Note: the PDK is modified. The flow below ran on ASAP7 with modified .lib files, in which the cells' delays, pin capacitances and power were randomly rescaled. The results are therefore not those of the original ASAP7. The other PDK files (.lef, .gds, wire RC) are unchanged.

$ cat src/rtl/fetch_queue.sv
// Fetch-to-Decode instruction queue: small circular FIFO of {pc, instr}.
// almost_full stalls Fetch one entry early; flush drops every entry.
module fetch_queue #(
  parameter int DEPTH  = 4,
  parameter int DATA_W = 64
) (
  input  logic                       clk,
  input  logic                       reset,
  input  logic                       flush,
  input  logic                       in_valid,
  input  logic [DATA_W-1:0]          in_data,
  output logic                       in_ready,
  output logic                       almost_full,
  output logic                       out_valid,
  output logic [31:0]                out_pc,
  output logic [31:0]                out_instr,
  input  logic                       out_ready,
  output logic [$clog2(DEPTH):0]     count
);

  localparam int AW = $clog2(DEPTH);
  localparam int CW = AW + 1;
  localparam logic [CW-1:0] FULL = CW'(DEPTH);
  localparam logic [CW-1:0] AFULL = CW'(DEPTH - 1);

  logic [DATA_W-1:0] r_mem [DEPTH];
  logic [AW-1:0]     r_wr_ptr;
  logic [AW-1:0]     r_rd_ptr;
  logic [CW-1:0]     r_count;

  logic w_push;
  logic w_pop;
  logic [DATA_W-1:0] w_head;

  assign in_ready    = !reset && !flush && (r_count != FULL);
  assign out_valid   = (r_count != '0);
  assign almost_full = (r_count >= AFULL);
  assign count       = r_count;

  assign w_push = in_valid && in_ready;
  assign w_pop  = out_valid && out_ready;

  assign w_head    = r_mem[r_rd_ptr];
  assign out_pc    = w_head[63:32];
  assign out_instr = w_head[31:0];

  // Array has no reset; head data is qualified by out_valid.
  always_ff @(posedge clk) begin
    if (w_push) begin
      r_mem[r_wr_ptr] <= in_data;
    end
  end

  always_ff @(posedge clk) begin
    if (reset || flush) begin
      r_wr_ptr <= '0;
      r_rd_ptr <= '0;
      r_count  <= '0;
    end else begin
      if (w_push) begin
        r_wr_ptr <= r_wr_ptr + 1'b1;
      end
      if (w_pop) begin
        r_rd_ptr <= r_rd_ptr + 1'b1;
      end
      unique case ({w_push, w_pop})
        2'b10:   r_count <= r_count + 1'b1;
        2'b01:   r_count <= r_count - 1'b1;
        default: r_count <= r_count;
      endcase
    end
  end

endmodule

$ cat config.mk
export PLATFORM = asap7
export DESIGN_NAME = fetch_queue
export DESIGN_NICKNAME = d
export VERILOG_FILES = /design/src/rtl/fetch_queue.sv
export SDC_FILE = /design/constraint.sdc
export NUM_CORES = 1
export LEC_CHECK = 0
export ABC_CLOCK_PERIOD_IN_PS = 530
export BC_NLDM_LIB_FILES = /design/modified/asap7sc7p5t_AO_RVT_FF_nldm_211120.lib /design/modified/asap7sc7p5t_INVBUF_RVT_FF_nldm_220122.lib /design/modified/asap7sc7p5t_OA_RVT_FF_nldm_211120.lib /design/modified/asap7sc7p5t_SIMPLE_RVT_FF_nldm_211120.lib /design/modified/asap7sc7p5t_SEQ_RVT_FF_nldm_220123.lib
export BUFFER_PORTS_ARGS = -buffer_cell BUFx2_ASAP7_75t_R
export CAP_MARGIN = 0
export CORE_UTILIZATION = 55
export CORNER = BC
export DETAILED_ROUTE_END_ITERATION = 8
export PLACE_DENSITY = 0.77
export SLEW_MARGIN = 25
export SYNTH_ARGS = -nofsm -noshare
export SYNTH_HDL_FRONTEND = slang
export SYNTH_SLANG_ARGS = --single-unit
$ cat constraint.sdc
# times in ps, capacitances in fF
create_clock -name clk -period 530 [get_ports clk]
set_input_delay 26.5 -clock clk [delete_from_list [all_inputs] [get_ports clk]]
set_output_delay 26.5 -clock clk [all_outputs]
set_load 5 [all_outputs]
$ cat asap7_excerpts/config.mk
# Excerpt of asap7/config.mk
# The design's config.mk overrides what is set with ?=.
export DONT_USE_CELLS          = *x1p*_ASAP7* *xp*_ASAP7*
export DONT_USE_CELLS          += SDF* ICG*
export IO_PLACER_H             ?= M4
export IO_PLACER_V             ?= M5
export PLACE_DENSITY ?= 0.60
export MIN_ROUTING_LAYER       ?= M2
export MIN_CLK_ROUTING_LAYER   ?= M4
export MAX_ROUTING_LAYER       ?= M7
$ cat asap7_excerpts/tech.lef
# Excerpt of asap7/lef/asap7_tech_1x_201209.lef
LAYER M1
  TYPE ROUTING ;
  DIRECTION VERTICAL ;
  PITCH 0.036 ;
  WIDTH 0.018 ;
END M1
LAYER M2
  TYPE ROUTING ;
  DIRECTION HORIZONTAL ;
  WIDTH 0.018 ;
  PITCH 0.045 0.036 ;
END M2
LAYER M3
  TYPE ROUTING ;
  DIRECTION VERTICAL ;
  PITCH 0.036 ;
  WIDTH 0.018 ;
END M3
LAYER M4
  TYPE ROUTING ;
  DIRECTION HORIZONTAL ;
  PITCH 0.048 ;
  WIDTH 0.024 ;
END M4
LAYER M5
  TYPE ROUTING ;
  DIRECTION VERTICAL ;
  PITCH 0.048 ;
  WIDTH 0.024 ;
END M5
LAYER M6
  TYPE ROUTING ;
  DIRECTION HORIZONTAL ;
  PITCH 0.064 ;
  WIDTH 0.032 ;
END M6
LAYER M7
  TYPE ROUTING ;
  DIRECTION VERTICAL ;
  PITCH 0.064 ;
  WIDTH 0.032 ;
  TYPE ROUTING ;
  DIRECTION VERTICAL ;
END M7
# Excerpt of asap7/lef/asap7sc7p5t_28_R_1x_220121a.lef
SITE asap7sc7p5t
  CLASS CORE ;
  SIZE 0.054 BY 0.270 ;
END asap7sc7p5t
$ cat asap7_excerpts/setRC.tcl
# Excerpt of asap7/setRC.tcl
# kohm/um and fF/um, for estimates until the routed wires are extracted.
set_layer_rc -layer M2 -resistance 4.62311E-02 -capacitance 1.84542E-01
set_layer_rc -layer M3 -resistance 3.63251E-02 -capacitance 1.53955E-01
set_layer_rc -layer M4 -resistance 2.03083E-02 -capacitance 1.89434E-01
set_layer_rc -layer M5 -resistance 1.93005E-02 -capacitance 1.71593E-01
set_layer_rc -layer M6 -resistance 1.18619E-02 -capacitance 1.76146E-01
set_layer_rc -layer M7 -resistance 1.25311E-02 -capacitance 1.47030E-01
set_wire_rc -signal -resistance 3.23151E-02 -capacitance 1.73323E-01
set_wire_rc -clock -resistance 5.13971E-02 -capacitance 1.44549E-01
$ cat asap7_excerpts/modified/cells.lib
/* modified .lib (not the original values) */
/* Excerpt of the modified library that the flow read. Cells: for some kinds of gate, the type with
   the most total area after synthesis of the first run. Some cells of the worst setup path after
   layout of the first run are included. Delay tables are given for some arcs of that path, cut to
   the rows and columns near its slews and loads. Where several tables fit an arc's edges, the
   slowest sets its delay; tables that set no delay on this path are left out. The other tables are
   samples, cut to their first index points. All files have the units and conditions of the first.
   Other cells, attributes and tables are omitted. */
/* /design/modified/asap7sc7p5t_AO_RVT_FF_nldm_211120.lib (modified) */
library (asap7sc7p5t_AO_RVT_FF_nldm_211120) {
  delay_model : table_lookup;
  capacitive_load_unit (1,ff);
  leakage_power_unit : "1pW";
  time_unit : "1ps";
  voltage_unit : "1V";
  nom_voltage : 0.77;
  lu_table_template (delay_template_7x7_x1) {
    variable_1 : input_net_transition;
    variable_2 : total_output_net_capacitance;
  }
  power_lut_template (power_template_7x7_x1) {
    variable_1 : input_transition_time;
    variable_2 : total_output_net_capacitance;
  }
  cell (AO21x1_ASAP7_75t_R) {
    area : 0.08748;
    leakage_power () {
      value : 145.987;
    }
    pin (Y) {
      direction : output;
      function : "(A1 * A2) + (B)";
      timing () {
        related_pin : "B";
        timing_sense : positive_unate;
        timing_type : combinational;
        when : "(!A1 * A2)";
        cell_fall (delay_template_7x7_x1) {
          index_1 ("10, 20, 40");
          index_2 ("0.72, 1.44");
          values ( \
            "18.0328, 20.4796", \
            "20.372, 22.8432", \
            "23.9842, 26.5498" \
          );
        }
      }
      internal_power () {
        related_pin : "B";
        when : "(!A1 * !A2)";
        rise_power (power_template_7x7_x1) {
          index_1 ("5, 10, 20");
          index_2 ("0.72, 1.44");
          values ( \
            "0.124563, 0.130423", \
            "0.118582, 0.123404", \
            "0.11508, 0.119451" \
          );
        }
      }
    }
    pin (A1) {
      direction : input;
      capacitance : 0.75021;
    }
    pin (A2) {
      direction : input;
      capacitance : 0.767349;
    }
    pin (B) {
      direction : input;
      capacitance : 0.7677;
    }
  }
}
/* /design/modified/asap7sc7p5t_INVBUF_RVT_FF_nldm_220122.lib (modified) */
library (asap7sc7p5t_INVBUF_RVT_FF_nldm_211120) {
  lu_table_template (delay_template_7x7_x1) {
    variable_1 : input_net_transition;
    variable_2 : total_output_net_capacitance;
  }
  power_lut_template (power_template_7x7_x1) {
    variable_1 : input_transition_time;
    variable_2 : total_output_net_capacitance;
  }
  cell (BUFx2_ASAP7_75t_R) {
    area : 0.0729;
    leakage_power () {
      value : 126.989;
    }
    pin (Y) {
      direction : output;
      function : "A";
    }
    pin (A) {
      direction : input;
      capacitance : 0.715532;
    }
  }
  cell (BUFx6f_ASAP7_75t_R) {
    area : 0.1458;
    pin (Y) {
      direction : output;
      function : "A";
      timing () {
        related_pin : "A";
        timing_sense : positive_unate;
        timing_type : combinational;
        cell_fall (delay_template_7x7_x1) {
          index_1 ("20, 40, 80, 160");
          index_2 ("11.52, 23.04, 46.08");
          values ( \
            "41.3821, 51.0324, 69.4765", \
            "50.5977, 60.4562, 78.9648", \
            "63.6468, 73.8501, 92.4267", \
            "81.8057, 92.4421, 111.15" \
          );
        }
      }
    }
    pin (A) {
      direction : input;
      capacitance : 1.65312;
    }
  }
  cell (INVx1_ASAP7_75t_R) {
    area : 0.04374;
    leakage_power () {
      value : 42.4011;
    }
    pin (Y) {
      direction : output;
      function : "!A";
      timing () {
        related_pin : "A";
        timing_sense : negative_unate;
        timing_type : combinational;
        cell_rise (delay_template_7x7_x1) {
          index_1 ("5, 10");
          index_2 ("0.72, 1.44");
          values ( \
            "7.72209, 10.6583", \
            "9.9196, 13.1586" \
          );
        }
      }
      internal_power () {
        related_pin : "A";
        rise_power (power_template_7x7_x1) {
          index_1 ("5, 10");
          index_2 ("0.72, 1.44");
          values ( \
            "0.138941, 0.143097", \
            "0.133777, 0.136278" \
          );
        }
      }
    }
    pin (A) {
      direction : input;
      capacitance : 0.74525;
    }
  }
}
/* /design/modified/asap7sc7p5t_OA_RVT_FF_nldm_211120.lib (modified) */
library (asap7sc7p5t_OA_RVT_FF_nldm_211120) {
  lu_table_template (delay_template_7x7_x1) {
    variable_1 : input_net_transition;
    variable_2 : total_output_net_capacitance;
  }
  cell (OA211x2_ASAP7_75t_R) {
    area : 0.11664;
    leakage_power () {
      value : 204.358;
    }
    pin (Y) {
      direction : output;
      function : "(A1 * B * C) + (A2 * B * C)";
      timing () {
        related_pin : "A2";
        timing_sense : positive_unate;
        timing_type : combinational;
        cell_fall (delay_template_7x7_x1) {
          index_1 ("10, 20, 40");
          index_2 ("1.44, 2.88");
          values ( \
            "38.1632, 42.6766", \
            "43.1191, 47.633", \
            "52.2528, 56.7298" \
          );
        }
      }
    }
    pin (A1) {
      direction : input;
      capacitance : 0.514108;
    }
    pin (A2) {
      direction : input;
      capacitance : 0.541898;
    }
    pin (B) {
      direction : input;
      capacitance : 0.415166;
    }
    pin (C) {
      direction : input;
      capacitance : 0.424898;
    }
  }
}
/* /design/modified/asap7sc7p5t_SIMPLE_RVT_FF_nldm_211120.lib (modified) */
library (asap7sc7p5t_SIMPLE_RVT_FF_nldm_250407) {
  lu_table_template (delay_template_7x7) {
    variable_1 : input_net_transition;
    variable_2 : total_output_net_capacitance;
  }
  cell (AND4x1_ASAP7_75t_R) {
    area : 0.10206;
    cell_leakage_power : 52.9386;
    leakage_power () {
      value : 52.9386;
    }
    pin (Y) {
      direction : output;
      function : "(A * B * C * D)";
      timing () {
        related_pin : "A";
        timing_sense : positive_unate;
        timing_type : combinational;
        cell_rise (delay_template_7x7) {
          index_1 ("5, 10, 20");
          index_2 ("0.72, 1.44");
          values ( \
            "20.557, 23.6732", \
            "21.8073, 24.922", \
            "24.6057, 27.7063" \
          );
        }
      }
    }
    pin (A) {
      direction : input;
      capacitance : 0.868019;
    }
    pin (B) {
      direction : input;
      capacitance : 0.810294;
    }
    pin (C) {
      direction : input;
      capacitance : 0.807987;
    }
    pin (D) {
      direction : input;
      capacitance : 0.831674;
    }
  }
  cell (NAND2x1_ASAP7_75t_R) {
    area : 0.08748;
    cell_leakage_power : 112.455;
    leakage_power () {
      value : 112.455;
    }
    pin (Y) {
      direction : output;
      function : "(!A) + (!B)";
      timing () {
        related_pin : "A";
        timing_sense : negative_unate;
        timing_type : combinational;
        cell_rise (delay_template_7x7) {
          index_1 ("5, 10");
          index_2 ("0.72, 1.44");
          values ( \
            "10.7794, 13.5625", \
            "13.0576, 15.8574" \
          );
        }
      }
    }
    pin (A) {
      direction : input;
      capacitance : 1.11135;
    }
    pin (B) {
      direction : input;
      capacitance : 1.11297;
    }
  }
  cell (NOR2x1_ASAP7_75t_R) {
    area : 0.08748;
    cell_leakage_power : 77.0665;
    leakage_power () {
      value : 77.0665;
    }
    pin (Y) {
      direction : output;
      function : "(!A * !B)";
      timing () {
        related_pin : "A";
        timing_sense : negative_unate;
        timing_type : combinational;
        cell_rise (delay_template_7x7) {
          index_1 ("5, 10");
          index_2 ("0.72, 1.44");
          values ( \
            "10.9144, 13.9532", \
            "12.8749, 16.0107" \
          );
        }
      }
    }
    pin (A) {
      direction : input;
      capacitance : 1.40538;
    }
    pin (B) {
      direction : input;
      capacitance : 1.42441;
    }
  }
  cell (OR4x1_ASAP7_75t_R) {
    area : 0.10206;
    cell_leakage_power : 80.5823;
    leakage_power () {
      value : 80.5823;
    }
    pin (Y) {
      direction : output;
      function : "(A) + (B) + (C) + (D)";
      timing () {
        related_pin : "A";
        timing_sense : positive_unate;
        timing_type : combinational;
        cell_rise (delay_template_7x7) {
          index_1 ("5, 10");
          index_2 ("0.72, 1.44");
          values ( \
            "17.2182, 20.7733", \
            "19.6783, 23.2377" \
          );
        }
      }
    }
    pin (A) {
      direction : input;
      capacitance : 0.643791;
    }
    pin (B) {
      direction : input;
      capacitance : 0.601372;
    }
    pin (C) {
      direction : input;
      capacitance : 0.600087;
    }
    pin (D) {
      direction : input;
      capacitance : 0.617834;
    }
  }
  cell (XNOR2x2_ASAP7_75t_R) {
    area : 0.16038;
    cell_leakage_power : 142.016;
    leakage_power () {
      value : 142.016;
    }
    pin (Y) {
      direction : output;
      function : "(A * B) + (!A * !B)";
      timing () {
        related_pin : "A";
        timing_sense : non_unate;
        timing_type : combinational;
        cell_rise (delay_template_7x7) {
          index_1 ("5, 10, 20");
          index_2 ("1.44, 2.88");
          values ( \
            "35.4574, 39.3346", \
            "37.4331, 41.3196", \
            "40.8911, 44.7726" \
          );
        }
      }
    }
    pin (A) {
      direction : input;
      capacitance : 1.03895;
    }
    pin (B) {
      direction : input;
      capacitance : 0.973766;
    }
  }
}
/* /design/modified/asap7sc7p5t_SEQ_RVT_FF_nldm_220123.lib (modified) */
library (asap7sc7p5t_SEQ_RVT_FF_nldm_220123) {
  lu_table_template (delay_template_7x7) {
    variable_1 : input_net_transition;
    variable_2 : total_output_net_capacitance;
  }
  power_lut_template (passive_power_template_7x1) {
    variable_1 : input_transition_time;
  }
  cell (DFFHQNx1_ASAP7_75t_R) {
    area : 0.2916;
    leakage_power () {
      value : 284.819;
    }
    pin (QN) {
      direction : output;
      function : "IQN";
    }
    pin (CLK) {
      direction : input;
      capacitance : 0.615972;
      internal_power () {
        when : "(!D * !QN)";
        fall_power (passive_power_template_7x1) {
          index_1 ("5, 10, 20");
          values ( \
            "0.737237, 0.731286, 0.72599" \
          );
        }
      }
    }
    pin (D) {
      direction : input;
      capacitance : 0.733193;
    }
    ff (IQN,IQNN) {
      clocked_on : "CLK";
      next_state : "!D";
    }
  }
  cell (DFFHQNx3_ASAP7_75t_R) {
    area : 0.32076;
    pin (QN) {
      direction : output;
      function : "IQN";
      timing () {
        related_pin : "CLK";
        timing_sense : non_unate;
        timing_type : rising_edge;
        cell_fall (delay_template_7x7) {
          index_1 ("20, 40");
          index_2 ("2.88, 5.76");
          values ( \
            "89.8619, 98.8299", \
            "96.4859, 105.444" \
          );
        }
      }
    }
    pin (CLK) {
      direction : input;
      capacitance : 0.616165;
    }
    pin (D) {
      direction : input;
      capacitance : 0.733536;
    }
    ff (IQN,IQNN) {
      clocked_on : "CLK";
      next_state : "!D";
    }
  }
}
(results with the modified .lib)
* The excerpt's cells in the synthesized netlist of the first run
** Instances and area
- DFFHQNx1 :: count 265, total area 77.274 µm²
- AO21x1 :: count 323, total area 28.256 µm²
- INVx1 :: count 201, total area 8.792 µm²
- BUFx2 :: count 114, total area 8.311 µm²
- OA211x2 :: count 65, total area 7.582 µm²
- AND4x1 :: count 64, total area 6.532 µm²
- OR4x1 :: count 64, total area 6.532 µm²
- NAND2x1 :: count 65, total area 5.686 µm²
- NOR2x1 :: count 65, total area 5.686 µm²
- BUFx6f :: count 2, total area 0.292 µm²
- XNOR2x2 :: count 1, total area 0.160 µm²
- types not in the excerpt (17) :: count 249, total area 25.690 µm²
- all cells :: count 1478, total area 180.792 µm²

* Slew, load and delay along the final worst setup path of the first run
With extracted wires. A load is pins plus wire; the timer also models wire resistance, so a delay can differ from the table's value at that load.
** Launch
- Path kind :: reg2out
- Launch clock arrival :: 172.0 ps
** Arc by arc
- DFFHQNx3 :: timing arc CLK->QN, transitions rise->fall, wire delay to the input 0.0 ps, input transition 28.8 ps, fanout 2, load 5.25 fF, arc delay 100.0 ps
- BUFx12f :: timing arc A->Y, transitions fall->fall, wire delay to the input 0.5 ps, input transition 45.2 ps, fanout 11, load 31.43 fF, arc delay 53.9 ps
- BUFx6f :: timing arc A->Y, transitions fall->fall, wire delay to the input 6.3 ps, input transition 47.4 ps, fanout 13, load 14.42 fF, arc delay 53.9 ps
- OA211x2 :: timing arc A2->Y, transitions fall->fall, wire delay to the input 4.3 ps, input transition 38.1 ps, fanout 1, load 0.82 fF, arc delay 49.5 ps
- AO21x1 :: timing arc B->Y, transitions fall->fall, wire delay to the input 0.1 ps, input transition 19.5 ps, fanout 1, load 1.35 fF, arc delay 22.4 ps
- BUFx2 :: timing arc A->Y, transitions fall->fall, wire delay to the input 0.2 ps, input transition 14.4 ps, fanout 1, load 5.59 fF, arc delay 43.5 ps
** At the end point
- Data arrival time :: 507.6 ps
- Required time :: 503.5 ps
- Slack :: -4.1 ps

(results with the modified .lib)
==> results of run 1 <==
[cells by family (layout without fill, tap and decap cells)]
group	count (synthesis)	after routing	share of synthesized area [%]
xor+xnor	2	2	0.177
compound gates	525	525	28.2
buf+inv	340	843	11.0
flops	265	265	42.7
simple gates	346	346	17.9
[report_power, final]
group          leakage, uW  total [uW]  internal [uW]  switching [uW]
logic                0.171         439            226             213
clock network      0.00919         709            404             305
registers           0.0772         888            854            33.5
[layer usage]
| layer | wire length, um | share of wire (%) | up-vias | track usage [%] |
|---|---|---|---|---|
| M2 | 1540 | 34 | 8290 | 29.8 |
| M7 | 0 | 0 | - | 0 |
| M6 | 0 | 0 | 0 | 0 |
| M4 | 576 | 13 | 135 | 2.60 |
| M3 | 2240 | 50 | 1185 | 26.3 |
| M5 | 128 | 2.9 | 0 | 2.45 |
| M1 | - | - | 6007 | - |
[cells in the final DEF (no fill, tap or decap), types with 65 or more instances in the layout]
cell type and count:
OA21x2 66, DFFHQNx1 261, AOI21x1 66, AO21x1 323
INVx1 199, AND3x1 72, NOR2x1 65, BUFx2 519
OA211x2 65
[state kept, by name (all words and copies together) (netlist names), named ones only]
register	flops
r_wr_ptr	2
r_mem	256
count	3
r_rd_ptr	2
[worst max-delay path, stage by stage, from the launching register on]
cell,delay [ps]
DFFHQNx3,100
BUFx12f,54
BUFx6f,54
OA211x2,49
AO21x1,22
BUFx2,43
[worst max-delay path by stage]
stage	from	end	cells past startpoint
after floorplan	count[2]	r_mem[3][10]	6
after global placement	r_wr_ptr[0]	r_mem[1][3]	4
after detailed placement	r_wr_ptr[0]	r_mem[1][8]	4
after CTS	flop	out_instr[8]	5
after global routing	flop	out_pc[31]	5
final	flop	out_pc[20]	5
[repair_timing]
| item | in CTS | in global routing |
|---|---|---|
| setup endpoints to repair | 64 | 69 |
| pin swaps | 1 | 19 |
| hold buffers | 341 | 66 |
| endpoints found under the hold margin | 265 | 86 |
| cloned | 2 | 0 |
| setup buffers | 3 | 6 |
| resized for setup | 42 | 57 |
[metrics by stage]
step / power, uW / instance area, sq um / util, %
floorplan: 1160 / 181 / -
CTS: 1990 / 222 / 68.8
detailed placement: 1250 / 187 / 58.1
finish: 2040 / 231 / 71.6
global route: 2080 / 231 / 71.6
global placement: 1250 / 187 / 58.1
[final cells by class]
type	instances	area [sq um]	area share (%)
clock buffer	47	7.32	3.17
clock inverter	1	0.0729	0.0316
inverter	201	8.88	3.85
multi-input combinational	873	83.7	36.3
sequential	265	77.4	33.5
tap	132	3.85	1.67
timing repair buffer	594	49.5	21.5
==> flow_summary_export.csv, run 1 <==
group,metric,value,unit
status,status,"finished, violations left",
status,violations,"negative setup slack",
route,remaining_drc_errors,0,
cts,clk_latency,173,ps
final_layout,drive_gt1_share,40.1,%
pwr,p_leak,0.258,uW
setup_path,crit_path_max_fanout,13,
final_layout,nets,2032,
synth,yosysWarnings,1,
route,drt-pass1-iter-count,4,
place,port_buffers,138,
synth,syn_nets,1547,
route,detail_route.vias_per_cell,7.39,
setup_path,critPathCaptureType,"primary output",
floorplan,i_o_pin_cnt,139,
floorplan,overall_die_area,405,sq um
final_layout,nFillCells,1433,
sta,finalSetupViolations,15,
sta,rsz_0062_raised_after_global_routing,"yes",
grt,overflow_left_after_global_routing,0,
synth,synth_area_leaders,"DFFHQNx1 (43%), AO21x1 (16%), INVx1 (4.9%), BUFx2 (4.6%), AOI21x1 (4.3%)",
setup_path,rr_worst_depth,8,
synth,synth_seq_area_share,42.7,%
final_layout,fin_cells,2113,
place,dp_cell_count,1643,
run,drv_cap,0,
setup_path,element_type_at_the_critical_path_start,"flop",
synth,ys_async_sr_fraction,0,%
grt,first_global_vias,13900,
setup_path,critPathKind,"flop to primary output",
cts,clk_transition_reported_paths,30,ps
min_path,number_of_cells_on_the_worst_hold_path,7,
synth,syn-mean-instance-area,0.122,sq um
sta,post-route-min-period,534,ps
route,wl,4.49,mm
synth,yosysTopAreaCellShare,42.7,%
setup_path,required,503,ps
sta,slew_viol_final,0,
place,worst_setup_timing_slack_at_the_placement_stage,89.4,ps
sta,slew_headroom,20.2,%
grt,grt.total_usage,12.6,%
sta,timing.final.hold_violations,0,
synth,synthFlopType,"DFFHQNx1",
min_path,hold_path_class,"primary input to flop",
grt,pin_count_of_the_biggest_net_entering_global_routing,77,
route,vias,15600,
synth,synth.largest_area_cell,"DFFHQNx1",
sta,min_period_over_period,101,%
final_layout,antenna_cells,0,
setup_path,regToRegStartpoint,"count[1]",
synth,synthDistinctLibCells,28,
pwr,power.density_cell_area,8830,mW/mm^2
synth,leading_cell_types_by_count_after_synthesis,"AO21x1 (323), DFFHQNx1 (265), INVx1 (201)",
route,drtIter0Drc,463,
sta,max_clock_freq,1870,MHz
place,place_congestion,0.540,
setup_path,timing.reg2reg.setup_slack,20,ps
min_path,hold_path_startpoint,"in_data[25]",
floorplan,fp.dieW,20.1,um
sta,final.setup_skew,15.5,ps
setup_path,critical_path_arrival,508,ps
cts,ctsRootBufferMaster,"BUFx4",
cts,clock_tree.htree_level_count,1,
sta,hold_slack,2.89,ps
cts,cts_buffer_depth,3,
grt,global_route_wire_length_before_repair,6.83,mm
synth,post_synthesis_sequential_element_count,265,
setup_path,reg2reg_to,"r_mem[2][34]",
min_path,hold_end,"r_mem[0][25]",
floorplan,placeableCoreArea,322,sq um
place,detailedPlacementHpwl,2.25,mm
pwr,vdd_ir_drop_max,2.89,mV
cts,clock_tree_from_tritoncts,"built",
route,post_drt_wl_per_cell,2.12,um
floorplan,chipHeight,20.1,um
sta,fin_tns_setup,-23.9,ps
synth,post_synthesis_cell_area,181,sq um
final_layout,area_delta_synth_final,27.6,%
synth,netlist_instances,1478,
floorplan,row_count,66,
synth,yosysMostFrequentCell,"AO21x1",
route,detail-route-antenna-nets,0,
sta,timing_worst_slew_pin_value,255,ps
cts,numClockSinks,265,
floorplan,initial_utilization,56.1,%
cts,tritoncts.num_buffers,28,
sta,final.setup.worst_slack,-4.14,ps
Note: power is estimated with default switching activity, not from simulation.
==> run 2, diff against run 1 <==
--- a/config.mk
+++ b/config.mk
@@ -5,6 +5,7 @@
 export SDC_FILE = /design/constraint.sdc
 export NUM_CORES = 1
 export LEC_CHECK = 0
+export ABC_AREA = 1
 export ABC_CLOCK_PERIOD_IN_PS = 530
 export BC_NLDM_LIB_FILES = /design/modified/asap7sc7p5t_AO_RVT_FF_nldm_211120.lib /design/modified/asap7sc7p5t_INVBUF_RVT_FF_nldm_220122.lib /design/modified/asap7sc7p5t_OA_RVT_FF_nldm_211120.lib /design/modified/asap7sc7p5t_SIMPLE_RVT_FF_nldm_211120.lib /design/modified/asap7sc7p5t_SEQ_RVT_FF_nldm_220123.lib
 export BUFFER_PORTS_ARGS = -buffer_cell BUFx2_ASAP7_75t_R
(results with the modified .lib)
==> run 2 against run 1 <==
The flow still finishes with violations (negative setup slack). Synthesized area fell by 0.74%. Clock-buffer cell count rose by 2. Sequential cell count did not move. Largest cell class unchanged.
==> flow_summary_export.csv, run 2 <==
group,metric,value,unit
sta,max_clock_freq,1800,MHz
floorplan,chipHeight,20.1,um
final_layout,layout_commonest_cell,"BUFx2",
grt,grt.total_usage,11.2,%
cts,cts_buffer_depth,3,
final_layout,flip_flop_count_of_the_largest_register_after_layout,256,
place,place_congestion,0.539,
setup_path,critPathCaptureType,"primary output",
cts,tritoncts.num_buffers,28,
synth,synth_area_leaders,"DFFHQNx1 (43%), AO21x1 (11%), NOR2x1 (9.6%), AND2x2 (6.5%), AO21x2 (6.4%)",
route,wl_m4,382,um
route,remaining_drc_errors,0,
sta,finalSetupViolations,43,
route,post_drt_wl_per_cell,1.93,um
pwr,vdd_ir_drop_max,2.52,mV
final_layout,nets,1990,
synth,synthDistinctLibCells,24,
sta,slew_headroom,27.5,%
cts,clock_tree_from_tritoncts,"built",
setup_path,max_stage_delay,98,ps
sta,timing_worst_slew_pin_value,232,ps
route,detailroute.wirelength.m3,2.04,mm
floorplan,initial_utilization,55.8,%
synth,yosysTopAreaCellShare,43.1,%
floorplan,placeableCoreArea,321,sq um
synth,netlist_instances,1377,
grt,first_global_vias,12800,
cts,numClockSinks,265,
synth,post_synthesis_sequential_element_count,265,
synth,yosysWarnings,1,
status,status,"finished, violations left",
setup_path,critical_path_arrival,529,ps
synth,syn-mean-instance-area,0.130,sq um
setup_path,timing.reg2reg.setup_slack,63,ps
floorplan,fp.dieW,20.1,um
grt,overflow_left_after_global_routing,0,
setup_path,reg2reg_to,"r_mem[0][49]",
synth,leading_cell_types_by_count_after_synthesis,"DFFHQNx1 (265), AO21x1 (216), NOR2x1 (196)",
synth,synthFlopType,"DFFHQNx1",
floorplan,row_count,66,
route,drt-m2-wl,1.47,mm
final_layout,drive_gt1_share,51.0,%
route,wl,3.99,mm
setup_path,regToRegStartpoint,"count[2]",
setup_path,timing.critical_path.to,"out_pc[3]",
synth,post_synthesis_cell_area,179,sq um
pwr,power.density_cell_area,9150,mW/mm^2
sta,timing.final.hold_violations,0,
pwr,seq_power_share,42.9,%
setup_path,critPathMostFrequentCell,"BUFx12f",
setup_path,timing.critical_path.cells,"BUFx6f -> BUFx12f -> BUFx12f -> NAND2x1 -> OA21x2 -> OAI22x1 -> BUFx3",
route,detail-route-antenna-nets,0,
route,drt-pass1-iter-count,4,
setup_path,crit_slowest_cell,"DFFHQNx3",
sta,post-route-min-period,556,ps
synth,synth.largest_area_cell,"DFFHQNx1",
run,drv_cap,0,
final_layout,nFillCells,1469,
place,worst_setup_timing_slack_at_the_placement_stage,108,ps
final_layout,area_delta_synth_final,27.3,%
status,violations,"negative setup slack",
sta,fin_tns_setup,-546,ps
setup_path,element_type_at_the_critical_path_start,"flop",
sta,final.setup_skew,9.76,ps
synth,yosysMostFrequentCell,"DFFHQNx1",
min_path,hold_path_class,"primary input to flop",
floorplan,i_o_pin_cnt,139,
route,drtIter0Drc,216,
synth,synth_seq_area_share,43.1,%
pwr,internal-power,1510,uW
grt,global_route_wire_length_before_repair,6.10,mm
synth,syn_nets,1446,
final_layout,antenna_cells,0,
cts,clk_latency,170,ps
pwr,clkPwrFrac,33.5,%
cts,ctsRootBufferMaster,"BUFx4",
synth,ys_async_sr_fraction,0,%
sta,min_period_over_period,105,%
route,vias,13700,
setup_path,required,503,ps
setup_path,crit_path_max_fanout,6,
pwr,total_switching_power,581,uW
sta,slew_viol_final,0,
sta,rsz_0062_raised_after_global_routing,"yes",
final_layout,final_cell_mix,"BUFx2 (507), DFFHQNx1 (263), AO21x1 (216), NOR2x1 (196), INVx1 (140)",
pwr,comb_power_share,23.7,%
setup_path,rr_worst_depth,7,
floorplan,overall_die_area,403,sq um
pwr,sw_ratio,27.8,%
route,detail_route.vias_per_cell,6.63,
pwr,p_leak,0.262,uW
cts,clk_transition_reported_paths,31,ps
cts,clock_tree.htree_level_count,1,
final_layout,largest_register,"r_mem",
place,port_buffers,138,
sta,final.setup.worst_slack,-25.9,ps
setup_path,critPathKind,"flop to primary output",
grt,pin_count_of_the_biggest_net_entering_global_routing,65,
place,detailedPlacementHpwl,1.99,mm
==> run 2: cell count changes in the layout (fill, tap and decap cells not counted), moves of 61 or more <==
cell	previous run	this run
OR4x1	64	0
OA211x2	65	0
AO21x2	0	112
AND3x1	72	3
OAI22x1	0	64
AND4x1	64	0
AND2x2	5	133
AOI21x1	66	5
AO21x1	323	216
NOR2x1	65	196
==> run 2: area by class of cell <==
type / instances / area (sq um) / area share (%)
Clock buffer: 49 / 7.29 / 3.19
Tap cell: 132 / 3.85 / 1.68
Inverter: 145 / 6.47 / 2.83
Clock inverter: 1 / 0.102 / 0.0447
Sequential cell: 265 / 77.3 / 33.8
Timing Repair Buffer: 609 / 49.6 / 21.7
Multi-Input combinational cell: 872 / 83.8 / 36.7
==> run 2: how the worst min path moves through the flow <==
stage	from	cells after the start	endpoint	slack, ps
after floorplan	in_data[32]	1	r_mem[0][32]	26
after global routing	in_data[4]	7	r_mem[0][4]	11
after global placement	in_data[2]	2	r_mem[3][2]	59
final	in_data[30]	7	r_mem[0][30]	19
after detailed placement	in_data[0]	2	r_mem[3][0]	59
after CTS	in_data[61]	2	r_mem[3][61]	-120
==> run 2: metrics by stage <==
stage / utilization [%] / hold WS, ps / power [uW] / instances / cell area (sq um)
final: 71.1 / 19.0 / 2090 / 2073 / 228
after floorplan: - / 26.2 / 1210 / 1377 / 179
after CTS: 68.7 / -120 / 2070 / 1977 / 221
after detailed placement: 57.4 / 59.4 / 1300 / 1581 / 185
after global routing: 71.1 / 10.7 / 2140 / 2073 / 228
after global placement: 57.4 / 58.8 / 1300 / 1581 / 185
==> run 2: timing repair <==
| item | 4_1_cts | 5_1_grt |
|---|---|---|
| hold endpoints to repair | 265 | 79 |
| gates resized for setup | 105 | 11 |
| gates cloned | 9 | 3 |
| endpoints found under the setup margin | 64 | 64 |
| setup buffers | 7 | 2 |
| hold buffers | 330 | 92 |
| pin swaps | 9 | 3 |
==> run 2: power by group through the flow <==
stage               clock network, uW  registers (uW)  logic (uW)
floorplan                           0             922         285
global placement                    0             925         370
detailed placement                  0             925         372
CTS                               701             895         469
global route                      726             900         511
finish                            699             896         494
==> run 2: critical path, delay by kind of cell, from the launching register on <==
kind | cells | cell delay, ps
buf+inv | 4 | 190
flops | 1 | 98
compound gates | 2 | 46
simple gates | 1 | 17
==> run 2: cell families after synthesis <==
group | synth area share [%]
and+or+nand+nor | 20.0
buffers and inverters | 10.6
AOI/OAI and AO/OA | 26.3
DFF | 43.1
==> run 2: routing by layer <==
layer  vias to the layer above  part of all wire, %  global-route usage (%)
M7                           -                    0                       0
M6                           0                    0                       0
M5                           0                  2.3                    2.01
M4                         108                  9.6                    2.31
M3                         751                   51                    24.0
M2                        7350                   37                    25.9
M1                        5535                    -                       -
